### src/rtl/dice_roller_pkg.sv
// Shared definitions for the dice roller: face encoding, FSM states and
// the face-counter step function.
package dice_roller_pkg;

    localparam logic [3:0] FACE_NONE = 4'd0;
    localparam logic [2:0] FACE_MIN  = 3'd1;
    localparam logic [2:0] FACE_MAX  = 3'd6;

    typedef enum logic [2:0] {
        IDLE    = 3'd0,
        COLLECT = 3'd1,
        PRESENT = 3'd2,
        WAIT_HI = 3'd3,
        WAIT_LO = 3'd4
    } state_e;

    // Next face in the 1..6 cycle; 0 and 7 are never produced.
    function automatic logic [2:0] face_next(input logic [2:0] face);
        logic [2:0] nxt;
        if (face >= FACE_MAX) begin
            nxt = FACE_MIN;
        end else begin
            nxt = face + 3'd1;
        end
        return nxt;
    endfunction

endpackage

### src/rtl/dice_channel.sv
// One player's channel: key synchronizer, debouncer, free-running face
// counter, animation divider and the lock register for the current round.
module dice_channel
    import dice_roller_pkg::*;
#(
    parameter int DEB_CYCLES  = 500000,
    parameter int ANIM_CYCLES = 5000000
) (
    input  logic       clk,
    input  logic       rst,
    input  logic       key_i,
    input  logic       arm_i,
    input  logic       clr_lock_i,
    output logic       start_o,
    output logic       press_o,
    output logic       rolling_o,
    output logic       locked_o,
    output logic [3:0] dice_o
);

    localparam int DEB_W  = $clog2(DEB_CYCLES + 1);
    localparam int ANIM_W = $clog2(ANIM_CYCLES + 1);

    logic [1:0]        sync_q;
    logic              deb_q, deb_d;
    logic [DEB_W-1:0]  deb_cnt_q, deb_cnt_d;
    logic [2:0]        face_q, face_d;
    logic [ANIM_W-1:0] anim_q, anim_d;
    logic [3:0]        dice_q, dice_d;
    logic              rolling_q, rolling_d;
    logic              locked_q, locked_d;
    logic              armed_s, press_s, release_s;

    // Debounce, roll start (rising edge only, so a held key cannot re-roll),
    // animation refresh and lock capture on the debounced release.
    always_comb begin
        deb_d     = deb_q;
        deb_cnt_d = deb_cnt_q;
        face_d    = face_q;
        anim_d    = anim_q;
        dice_d    = dice_q;
        rolling_d = rolling_q;
        locked_d  = locked_q;
        armed_s   = arm_i & ~locked_q;

        if (sync_q[1] != deb_q) begin
            if (deb_cnt_q == DEB_W'(DEB_CYCLES - 1)) begin
                deb_d     = ~deb_q;
                deb_cnt_d = '0;
            end else begin
                deb_cnt_d = deb_cnt_q + DEB_W'(1);
            end
        end else begin
            deb_cnt_d = '0;
        end

        press_s   = armed_s & ~deb_q & deb_d;
        release_s = rolling_q & deb_q & ~deb_d;

        if (press_s) begin
            rolling_d = 1'b1;
            face_d    = FACE_MIN;
            anim_d    = '0;
        end else if (release_s) begin
            dice_d    = {1'b0, face_q};
            locked_d  = 1'b1;
            rolling_d = 1'b0;
        end else if (rolling_q) begin
            face_d = face_next(face_q);
            if (anim_q == ANIM_W'(ANIM_CYCLES - 1)) begin
                dice_d = {1'b0, face_q};
                anim_d = '0;
            end else begin
                anim_d = anim_q + ANIM_W'(1);
            end
        end else begin
            face_d = face_q;
        end

        if (clr_lock_i) begin
            locked_d = 1'b0;
        end else begin
            locked_d = locked_d;
        end
    end

    // Channel state registers.
    always_ff @(posedge clk or posedge rst) begin
        if (rst) begin
            sync_q    <= 2'b00;
            deb_q     <= 1'b0;
            deb_cnt_q <= '0;
            face_q    <= FACE_MIN;
            anim_q    <= '0;
            dice_q    <= FACE_NONE;
            rolling_q <= 1'b0;
            locked_q  <= 1'b0;
        end else begin
            sync_q    <= {sync_q[0], key_i};
            deb_q     <= deb_d;
            deb_cnt_q <= deb_cnt_d;
            face_q    <= face_d;
            anim_q    <= anim_d;
            dice_q    <= dice_d;
            rolling_q <= rolling_d;
            locked_q  <= locked_d;
        end
    end

    assign start_o   = deb_q & armed_s;
    assign press_o   = press_s;
    assign rolling_o = rolling_q;
    assign locked_o  = locked_q;
    assign dice_o    = dice_q;

endmodule

### src/rtl/dice_roller.sv
// Dice roller top: two player channels plus the round FSM that presents
// the locked pair to the scoring block and waits for it before re-arming.
module dice_roller
    import dice_roller_pkg::*;
#(
    parameter int DEB_CYCLES  = 500000,
    parameter int ANIM_CYCLES = 5000000,
    parameter int BUSY_TMO    = 10000000
) (
    input  logic       clk,
    input  logic       rst,
    input  logic       key1,
    input  logic       key2,
    input  logic       score_busy,
    output logic       start1,
    output logic       start2,
    output logic [3:0] dice1,
    output logic [3:0] dice2,
    output logic       rolling1,
    output logic       rolling2,
    output logic       locked1,
    output logic       locked2,
    output logic       roll_valid
);

    localparam int TMO_W = $clog2(BUSY_TMO + 1);

    state_e           state_q, state_d;
    logic [TMO_W-1:0] tmo_q, tmo_d;
    logic             roll_valid_q;
    logic             arm_s, clr_lock_s;
    logic             press1_s, press2_s;

    assign arm_s = (state_q == IDLE) || (state_q == COLLECT);

    dice_channel #(.DEB_CYCLES(DEB_CYCLES), .ANIM_CYCLES(ANIM_CYCLES)) u_ch1 (
        .clk(clk), .rst(rst), .key_i(key1), .arm_i(arm_s), .clr_lock_i(clr_lock_s),
        .start_o(start1), .press_o(press1_s), .rolling_o(rolling1),
        .locked_o(locked1), .dice_o(dice1)
    );

    dice_channel #(.DEB_CYCLES(DEB_CYCLES), .ANIM_CYCLES(ANIM_CYCLES)) u_ch2 (
        .clk(clk), .rst(rst), .key_i(key2), .arm_i(arm_s), .clr_lock_i(clr_lock_s),
        .start_o(start2), .press_o(press2_s), .rolling_o(rolling2),
        .locked_o(locked2), .dice_o(dice2)
    );

    // Round sequencing; tmo counts cycles elapsed since PRESENT.
    always_comb begin
        state_d    = state_q;
        tmo_d      = tmo_q;
        clr_lock_s = 1'b0;
        case (state_q)
            IDLE: begin
                if (press1_s || press2_s) begin
                    state_d = COLLECT;
                end else begin
                    state_d = IDLE;
                end
            end
            COLLECT: begin
                if (locked1 && locked2 && !score_busy) begin
                    state_d = PRESENT;
                end else begin
                    state_d = COLLECT;
                end
            end
            PRESENT: begin
                state_d = WAIT_HI;
                tmo_d   = TMO_W'(1);
            end
            WAIT_HI: begin
                if (score_busy) begin
                    state_d = WAIT_LO;
                end else if (tmo_q == TMO_W'(BUSY_TMO - 1)) begin
                    state_d    = IDLE;
                    clr_lock_s = 1'b1;
                end else begin
                    tmo_d = tmo_q + TMO_W'(1);
                end
            end
            WAIT_LO: begin
                if (!score_busy) begin
                    state_d    = IDLE;
                    clr_lock_s = 1'b1;
                end else begin
                    state_d = WAIT_LO;
                end
            end
            default: begin
                state_d = IDLE;
            end
        endcase
    end

    // FSM, timeout counter and registered valid strobe.
    always_ff @(posedge clk or posedge rst) begin
        if (rst) begin
            state_q      <= IDLE;
            tmo_q        <= '0;
            roll_valid_q <= 1'b0;
        end else begin
            state_q      <= state_d;
            tmo_q        <= tmo_d;
            roll_valid_q <= (state_d == PRESENT);
        end
    end

    assign roll_valid = roll_valid_q;

endmodule

### config.mk
export PLATFORM = ihp-sg13g2
export DESIGN_NAME = dice_roller
export DESIGN_NICKNAME = d
export VERILOG_FILES = /design/src/rtl/dice_roller_pkg.sv /design/src/rtl/dice_channel.sv /design/src/rtl/dice_roller.sv
export SDC_FILE = /design/constraint.sdc
export NUM_CORES = 1
export LEC_CHECK = 0
export BUFFER_PORTS_ARGS = -buffer_cell sg13g2_buf_2
export CAP_MARGIN = 20
export CORE_AREA = 18 18 197 200
export CTS_BUF_LIST = sg13g2_buf_16
export CTS_CLUSTER_SIZE = 7
export DETAILED_ROUTE_END_ITERATION = 10
export DIE_AREA = 0 0 215 218
export PLACE_DENSITY = 0.68
export SETUP_SLACK_MARGIN = 0.3
export SKIP_LAST_GASP = 1
export SLEW_MARGIN = 20
export SYNTH_ARGS = -nofsm -noshare
export SYNTH_HDL_FRONTEND = slang
export SYNTH_SLANG_ARGS = --single-unit
### constraint.sdc
create_clock -name clk -period 3.3 [get_ports clk]
set_input_delay 0.495 -clock clk [delete_from_list [all_inputs] [get_ports clk]]
set_output_delay 0.495 -clock clk [all_outputs]
set_load 0.1 [all_outputs]
==> metrics.txt, run 1 <==
initial core utilization 39.9%; count of unique library cells instantiated by Yosys 35; vias per inst 6.45; worst r2r dst u_ch2.anim_q[9]; initial antenna violation count 0; routed len/inst 23.7 µm; first-pass GRT wire length 32.3 mm; Synth Cell Area 12,600 µm²; TNS Setup 0 ns; clock-pin slew on the worst setup and hold paths 0.02 ns; Syn-to-layout area delta 18.2%; Inserted Clock Buffers 49; CTS sink count 134; maximum vdd drop 4.27 mV; Metal4 WL 205 µm; number of global-route vias before repair 5,362; Worst R2R Start u_ch2.deb_cnt_q[5]; Die ar. 46,900 µm²; FP Rows 47; RePlAce Congestion 0.448; Synth Flop Type dfrbpq_1; ANT cells 0; run status finished, violations left; reg2reg path depth 8; Final Non-Filler Cells 800; Final Hold Viols 0; worst hold path class flop to flop; Max Fclk 581 MHz; CP endpoint kind flop; nature of the critical path startpoint flop; Post-synth top cells dfrbpq_1 (134), nor2_1 (113), xor2_1 (56); dpl hpwl 13.4 mm; CP dominant cell by count buf_1; post-route ant nets 0; Core ar. 31,700 µm²; grt ovf 0; most common cell in the netlist dfrbpq_1; clock root cell buf_16; cell taking the most area after synthesis dfrbpq_1; largest net degree at the start of global routing 17; # nets final 801; top cells by area, synth dfrbpq_1 (52%), nor2_1 (6.5%), xor2_1 (6.4%), xnor2_1 (4.7%), nand4_1 (3.4%); Syn. warnings 1; crit path max fanout 8; sequential element share of the synthesized area 51.9%; Port Buffer Count 17; # IOs 20; dpl cells 745; Worst Path Required 3.47 ns; # resized after CTS 0; R2R Setup Slk 1.58 ns; Top Layer Used Metal5; Metal3 wire length 8.09 mm; hold path depth 0; Cells after Synth 734; Clock Tree Buf Depth 3; xor and xnor fraction of the mapped netlist area 11.1%; pins over their fanout limit 1; Setup violations, final 0; DRT iter0 DRCs 277; CP cell instances nor3_1, nand4_1, nor4_1, buf_1, buf_1, buf_1, buf_1, a21oi_1; Clock Skew 0.0137 ns; vias 5,162; worst slew pin tran 0.363 ns; Chip Width 215 µm; Static Leak 1.16 µW; DRC errors left 0; fin crit period 1.72 ns; post-synthesis register bit count 134; WL Metal2 10.7 mm; Worst Hold Path EP u_ch2.sync_q[1]; failing checks max-fanout violations; largest family of logic cells by synthesized area simple AND/OR/NAND/NOR gates; Simple-Gate Fraction of Synth Area 27.9%; Clock Latency Late Sink 0.29 ns; overall routing resource usage 5.70%; TritonCTS clock tree done; P per Cell Area 343 nW/µm²; ratio of cells with drive above 1 in the final layout 10.5%; Avg Synthesized Cell Area 17.2 µm²; Hold-fix buffers, CTS 0; period utilization 52.1%; drt total wl 19.0 mm; post-synthesis mux area share 1.29%; Max stage delay on crit path 0.23 ns; share of the synthesized area in the top cell type 51.9%; max cap viols 0; RSZ-0062 raised after global routing false; crit path kind flop to flop; TritonRoute pass-1 iters 4; Die H 218 µm; post-synthesis compound-gate area fraction 3.33%; H-tree depth 5; # Post-CTS Setup Buffers 0; relative slew slack 85.5%; well tap count 0; Hold Startpoint u_ch2.sync_q[0]; max-slew violations 0; CP arrival 1.89 ns; CP max stage cell nor4_1
-- per-stage QoR --
stage	worst slack [ns]	power (µW)	cell area (µm²)	utilization, %	hold slack, ns
after global routing	1.38	5240	14900	47.1	0.193
after global placement	1.63	2290	12700	40.0	0.185
after CTS	1.57	5150	14900	47.1	0.192
after detailed placement	1.57	2290	12700	40.0	0.184
after floorplan	0.308	2280	12700	-	0.184
final	1.58	5130	14900	47.1	0.192
-- report_power, final --
group          internal (µW)  switching, µW
logic                   12.7           45.5
registers               2210           8.73
clock network           2150            700
-- cell usage in the layout (no fill, tap or decap), drive strengths merged --
master  netlist  layout
inv          23      29
or4           4       4
a21oi        22      22
a21o          3       3
nor2b        16      16
buf          49     108
and4         27      27
xnor2        41      41
dfrbpq      134     134
xor2         56      56
nor3         24      24
or2           4       4
mux2          9       9
o21ai        19      19
nand2        37      37
nor4         20      20
nor2        123     123
tielo         1       2
nand3b        6       6
nand3        43      43
nand2b        5       5
and3         11      11
and2         16      16
nand4        39      39
or3           1       1
a22oi         1       1
-- sequential cells by signal, summed over array words and instances, names as in the netlist, 3 cells and up --
| signal | flops |
|---|---|
| u_ch1.deb_cnt_q | 19 |
| u_ch2.face_q | 3 |
| u_ch2.deb_cnt_q | 19 |
| tmo_q | 24 |
| u_ch2.anim_q | 23 |
| u_ch1.anim_q | 23 |
| u_ch2.dice_o | 3 |
| u_ch1.dice_o | 3 |
| state_q | 3 |
| u_ch1.face_q | 3 |
-- layer usage --
layer | GRT usage, % | up-vias
Metal1 | - | 2733
Metal4 | 0.0461 | 2
Metal3 | 8.85 | 44
Metal5 | 0 | -
Metal2 | 14.4 | 2383
-- worst max path at each step --
| stage | startpoint | to | slack (ns) | cells past startpoint |
|---|---|---|---|---|
| finish | u_ch2.deb_cnt_q[5] | u_ch2.anim_q[9] | 1.58 | 8 |
| global route | u_ch2.deb_cnt_q[5] | u_ch2.anim_q[13] | 1.38 | 8 |
| CTS | u_ch2.deb_cnt_q[5] | u_ch2.anim_q[12] | 1.57 | 8 |
| detailed placement | u_ch2.deb_cnt_q[5] | u_ch2.anim_q[11] | 1.57 | 8 |
| global placement | u_ch2.deb_cnt_q[5] | u_ch2.anim_q[10] | 1.63 | 8 |
| floorplan | rst | roll_valid | 0.31 | 1 |
-- logic make-up (layout without fill, tap and decap cells) --
| group | after synthesis | in the layout |
|---|---|---|
| and+or+nand+nor | 376 | 376 |
| DFF | 134 | 134 |
| other | 1 | 2 |
| buffers and inverters | 72 | 137 |
| AOI/OAI and AO/OA | 45 | 45 |
| muxes | 9 | 9 |
| xor gates and xnor gates | 97 | 97 |
-- final cells by class --
cell class                 count  area, µm²
clock inverter                 6       32.7
sequential                   134       6560
multi-input combinational    527       5520
inverter                      23        125
tie                            2       14.5
timing repair buffer          59        463
clock buffer                  49       2220
fill                        1768      16800
-- critical path: cells and delay by family, from the launching register on --
family	cells	cell delay (ns)
buf+inv	4	0.76
compound gates	1	0.06
simple gates	3	0.57
flops	1	0.21
(Power assumes the default switching activity.)
==> inputs of run 2 (changes only) <==
Clock period 3.3 ns to 1.7 ns, I/O delays scaled along.
==> metrics.txt, run 2 (synthesis gave the netlist of run 1 again) <==
DRC errors left 0; clock-pin slew on the worst setup and hold paths 0.02 ns; Die H 218 µm; period utilization 80.4%; fill cell count 1,781; dpl hpwl 13.6 mm; maximum vdd drop 13.3 mV; H-tree depth 5; RePlAce Congestion 0.438; vias 5,378; relative slew slack 85.9%; Clock Skew 0.0187 ns; commonest non-fill, non-tap cell in the layout dfrbpq_1; CP endpoint u_ch1.anim_q[8]; nature of the critical path startpoint flop; Clock Latency Late Sink 0.29 ns; overall routing resource usage 5.82%; run status finished, violations left; Worst R2R Start u_ch1.deb_cnt_q[1]; crit path kind flop to flop; worst hold path class input pin to flop; drt total wl 20.2 mm; Final Power 9990 µW; Final Hold Viols 0; clock root cell buf_16; Final WS setup 0.333 ns; initial antenna violation count 0; WL Metal2 11.2 mm; P_sw 1500 µW; FP Rows 47; fin crit period 1.37 ns; Worst Path Required 1.87 ns; Die ar. 46,900 µm²; CP endpoint kind flop; hold path depth 1; Post-Place Worst Slack 0.198 ns; Cell Area, Placed 12,800 µm²; number of global-route vias before repair 5,416; worst slew pin tran 0.352 ns; TNS Setup 0 ns; vias per inst 6.43; P per Cell Area 648 nW/µm²; ratio of cells with drive above 1 in the final layout 15.2%; Max stage delay on crit path 0.22 ns; Sw Ratio 15.0%; max reg flops 24; Top reg by flops tmo_q; crit path max fanout 6; Core ar. 31,700 µm²; first-pass GRT wire length 32.8 mm; TritonRoute pass-1 iters 4; Port Buffer Count 17; CP arrival 1.54 ns; Static Leak 1.13 µW; ANT cells 0; initial core utilization 39.9%; largest net degree at the start of global routing 17; max cap viols 0; Syn-to-layout area delta 22.0%; Top Layer Used Metal4; Clk network pwr share 55.8%; grt ovf 0; CP Launch Point u_ch1.deb_cnt_q[1]; R2R Setup Slk 0.33 ns; Cell Int Power 8490 µW; most frequent cells in the layout dfrbpq_1 (128), nor2_1 (112), buf_1 (60); worst r2r dst u_ch1.anim_q[8]; Chip Width 215 µm; pins over their fanout limit 1; post-route ant nets 0; sequential share of power 43.0%; well tap count 0; DRT iter0 DRCs 299; reg2reg path depth 8; CP cell instances and4_2, nand2_2, buf_1, nor4_2, nor2b_2, a21o_2, buf_8, nor2_2; Clock Tree Buf Depth 3; # nets final 837; Comb pwr share 1.2%; top flop regs tmo_q (24), u_ch1.anim_q (23), u_ch2.anim_q (23); Inserted Clock Buffers 49; # IOs 20; TritonCTS clock tree done; CTS sink count 134; cell area after layout 15,400 µm²; routed len/inst 24.2 µm; RSZ-0062 raised after global routing true; CP max stage cell dfrbpq_1; Hold Startpoint key2; Metal3 wire length 8.63 mm; failing checks max-fanout violations; Setup violations, final 0; hold_ws 0.0631 ns; Max Fclk 731 MHz; Metal4 WL 406 µm; max-slew violations 0
==> run 2: worst min path at each step <==
| stage | end | slack (ns) |
|---|---|---|
| floorplan | u_ch1.sync_q[1] | 0.18 |
| global placement | u_ch2.sync_q[1] | 0.18 |
| detailed placement | u_ch2.sync_q[1] | 0.18 |
| CTS | u_ch1.sync_q[0] | 0.02 |
| global route | u_ch2.sync_q[0] | 0.03 |
| finish | u_ch2.sync_q[0] | 0.06 |
==> run 2: final cells by class <==
type	instances	area (µm²)	area share, %
Sequential cell	134	6580	42.6
Tie cell	2	14.5	0.0941
Clock inverter	6	32.7	0.212
Clock buffer	49	2220	14.4
Inverter	23	131	0.847
Multi-Input combinational cell	527	5640	36.6
Timing Repair Buffer	95	802	5.20
==> run 2: through the flow <==
step | utilization, % | std cells
2_1_floorplan | - | 735
3_3_place_gp | 40.3 | 755
3_5_place_dp | 40.3 | 755
4_1_cts | 47.6 | 815
5_1_grt | 48.6 | 836
6_report | 48.6 | 836
==> run 2: per-layer routing <==
metal | global-route usage [%] | up-vias
Metal1 | - | 2808
Metal2 | 14.6 | 2479
Metal3 | 9.17 | 91
Metal4 | 0 | 0
Metal5 | 0 | -
==> run 2: timing repair <==
action,in CTS,in global routing
gates resized for setup,5,29
hold endpoints to repair,0,1
endpoints found under the setup margin,44,82
pin swaps,4,19
setup buffers,5,20
hold buffers,0,1
==> run 2: power groups by stage <==
stage	Combinational [µW]	Clock (µW)	Sequential (µW)
2_1_floorplan	69.8	0	4340
3_3_place_gp	118	0	4330
3_5_place_dp	119	0	4330
4_1_cts	121	5610	4300
5_1_grt	132	5770	4300
6_report	120	5570	4300
==> run 2: worst max-delay path: cells and delay by family, from the launching register on <==
kind / cells / cell delay [ns]
AND/OR/NAND/NOR: 5 / 0.63
flip-flops: 1 / 0.22
buffers and inverters: 2 / 0.20
AO/OA/AOI/OAI: 1 / 0.19
==> inputs of run 3 (changes only) <==
Settings changed: PLACE_DENSITY 0.68 to 0.71.
Clock period 1.7 ns to 1.2 ns, I/O delays scaled along.
==> metrics.txt, run 3 (synthesis gave the netlist of run 1 again) <==
run status finished, violations left; failing checks max-fanout violations, negative setup slack; Max stage delay on crit path 0.23 ns; Clock Skew 0.0103 ns; CP endpoint kind flop; Syn-to-layout area delta 44.7%; top flop regs tmo_q (24), u_ch1.anim_q (23), u_ch2.anim_q (23); Chip Width 215 µm; Top reg by flops tmo_q; number of global-route vias before repair 6,301; initial core utilization 39.9%; period utilization 108%; maximum vdd drop 10.7 mV; Clk network pwr share 55.6%; Setup violations, final 65; well tap count 0; clock-pin slew on the worst setup and hold paths 0.02 ns; # nets final 1,041; commonest non-fill, non-tap cell in the layout buf_1; dpl cells 898; Port Buffer Count 17; crit path kind flop to flop; # IOs 20; DRT iter0 DRCs 337; fin crit period 1.30 ns; max reg flops 24; grt ovf 0; RSZ-0062 raised after global routing true; post-route ant nets 0; H-tree depth 5; Comb pwr share 1.6%; largest net degree at the start of global routing 17; Clock Tree Buf Depth 3; P per Cell Area 779 nW/µm²; Worst Path Required 1.37 ns; vias 6,281; routed len/inst 23.8 µm; initial antenna violation count 0; P_sw 2160 µW; Final Util 57.7%; Clock Latency Late Sink 0.29 ns; most frequent cells in the layout buf_1 (186), dfrbpq_1 (108), nor2_1 (84); relative slew slack 90.7%; CTS sink count 134; Register Area 6610 µm²; top cell family by delay on the critical path simple AND/OR/NAND/NOR gates; pins over their fanout limit 1; worst hold path class input pin to async pin; CP max stage cell dfrbpq_1; overall routing resource usage 6.81%; first-pass GRT wire length 38.4 mm; drt total wl 24.9 mm; Die H 218 µm; Final Hold Viols 0; Static Leak 1.02 µW; clock root cell buf_16; TritonCTS clock tree done; Die ar. 46,900 µm²; Cell Int Power 12,100 µW; fill cell count 1,537; Final WS setup -0.0974 ns; max cap viols 0; CP arrival 1.46 ns; sequential share of power 42.8%; Final Non-Filler Cells 1,046; worst slew pin tran 0.232 ns; DRC errors left 0; Sw Ratio 15.2%; cell area after layout 18,300 µm²; RePlAce Congestion 0.440; nature of the critical path startpoint flop; footprint of the multi-input gates 6010 µm²; Core ar. 31,700 µm²; Final Power 14,300 µW; crit path max fanout 7; Max Fclk 771 MHz; vias per inst 6.00; ANT cells 0; hold_ws 0.130 ns; TritonRoute pass-1 iters 4; Inserted Clock Buffers 49; FP Rows 47; max-slew violations 0; WP buf/inv 0; ratio of cells with drive above 1 in the final layout 29.3%; CP cell instances and4_1, and2_2, nand4_1, nor3_1, xnor2_1, nor2_2; Cell Area, Placed 14,200 µm²; dpl hpwl 15.6 mm
==> run 3: cell count changes in the layout (fill, tap and decap cells not counted), moves of 9 or more <==
cell / delta
buf_8: +28
nor2_2: +28
dfrbpq_2: +20
nor2_1: -28
buf_2: +28
nand2_2: +20
nor3_2: +15
dfrbpq_1: -20
buf_4: +12
buf_16: +9
nand2_1: -20
buf_1: +126
nor3_1: -15
==> run 3: final cells by class <==
cell class | count | area share, %
inverter | 23 | 0.754
tie | 2 | 0.0793
sequential | 134 | 36.1
timing repair buffer | 299 | 17.7
clock buffer | 49 | 12.1
clock inverter | 12 | 0.357
multi-input combinational | 527 | 32.9
==> run 3: power by group through the flow <==
stage | Combinational, µW | Sequential, µW | Clock, µW
after floorplan | 100 | 6150 | 0
after global routing | 253 | 6100 | 8200
after CTS | 230 | 6090 | 7980
after detailed placement | 200 | 6130 | 0
after global placement | 196 | 6130 | 0
final | 234 | 6090 | 7930
==> run 3: path summary, 6_finish.rpt <==
kind / from / cells after the start / slack [ns] / endpoint
hold / removal: rst / 2 / 0.13 / u_ch1.anim_q[17]
setup reg to reg: u_ch1.anim_q[6] / 6 / -0.1 / u_ch1.anim_q[22]
hold reg to reg: u_ch2.sync_q[0] / 0 / 0.19 / u_ch2.sync_q[1]
setup / recovery: u_ch1.anim_q[6] / 6 / -0.1 / u_ch1.anim_q[22]
max in group asynchronous: rst / 4 / 0.69 / u_ch1.deb_cnt_q[18]
min in group clk: u_ch2.sync_q[0] / 0 / 0.19 / u_ch2.sync_q[1]
==> run 3: metal layers <==
layer   wire, µm  track usage (%)  vias to the layer above
Metal1         -                -                     3239
Metal2     14100             17.2                     2836
Metal3      9840             10.4                      204
Metal4       953            0.267                        2
Metal5         6                0                        -
==> run 3: per-stage QoR <==
step / setup WS (ns) / setup TNS, ns
3_5_place_dp: -0.107 / -3.29
2_1_floorplan: -0.0564 / -0.680
5_1_grt: -0.174 / -9.13
4_1_cts: -0.0775 / -1.76
3_3_place_gp: -0.0980 / -1.91
6_report: -0.0974 / -2.36
==> run 3: what timing repair did <==
item	CTS	global route
pin swaps	83	69
endpoints found under the setup margin	129	130
gates resized for setup	115	77
setup buffers	56	29
endpoints found under the hold margin	2	0
hold buffers	2	0
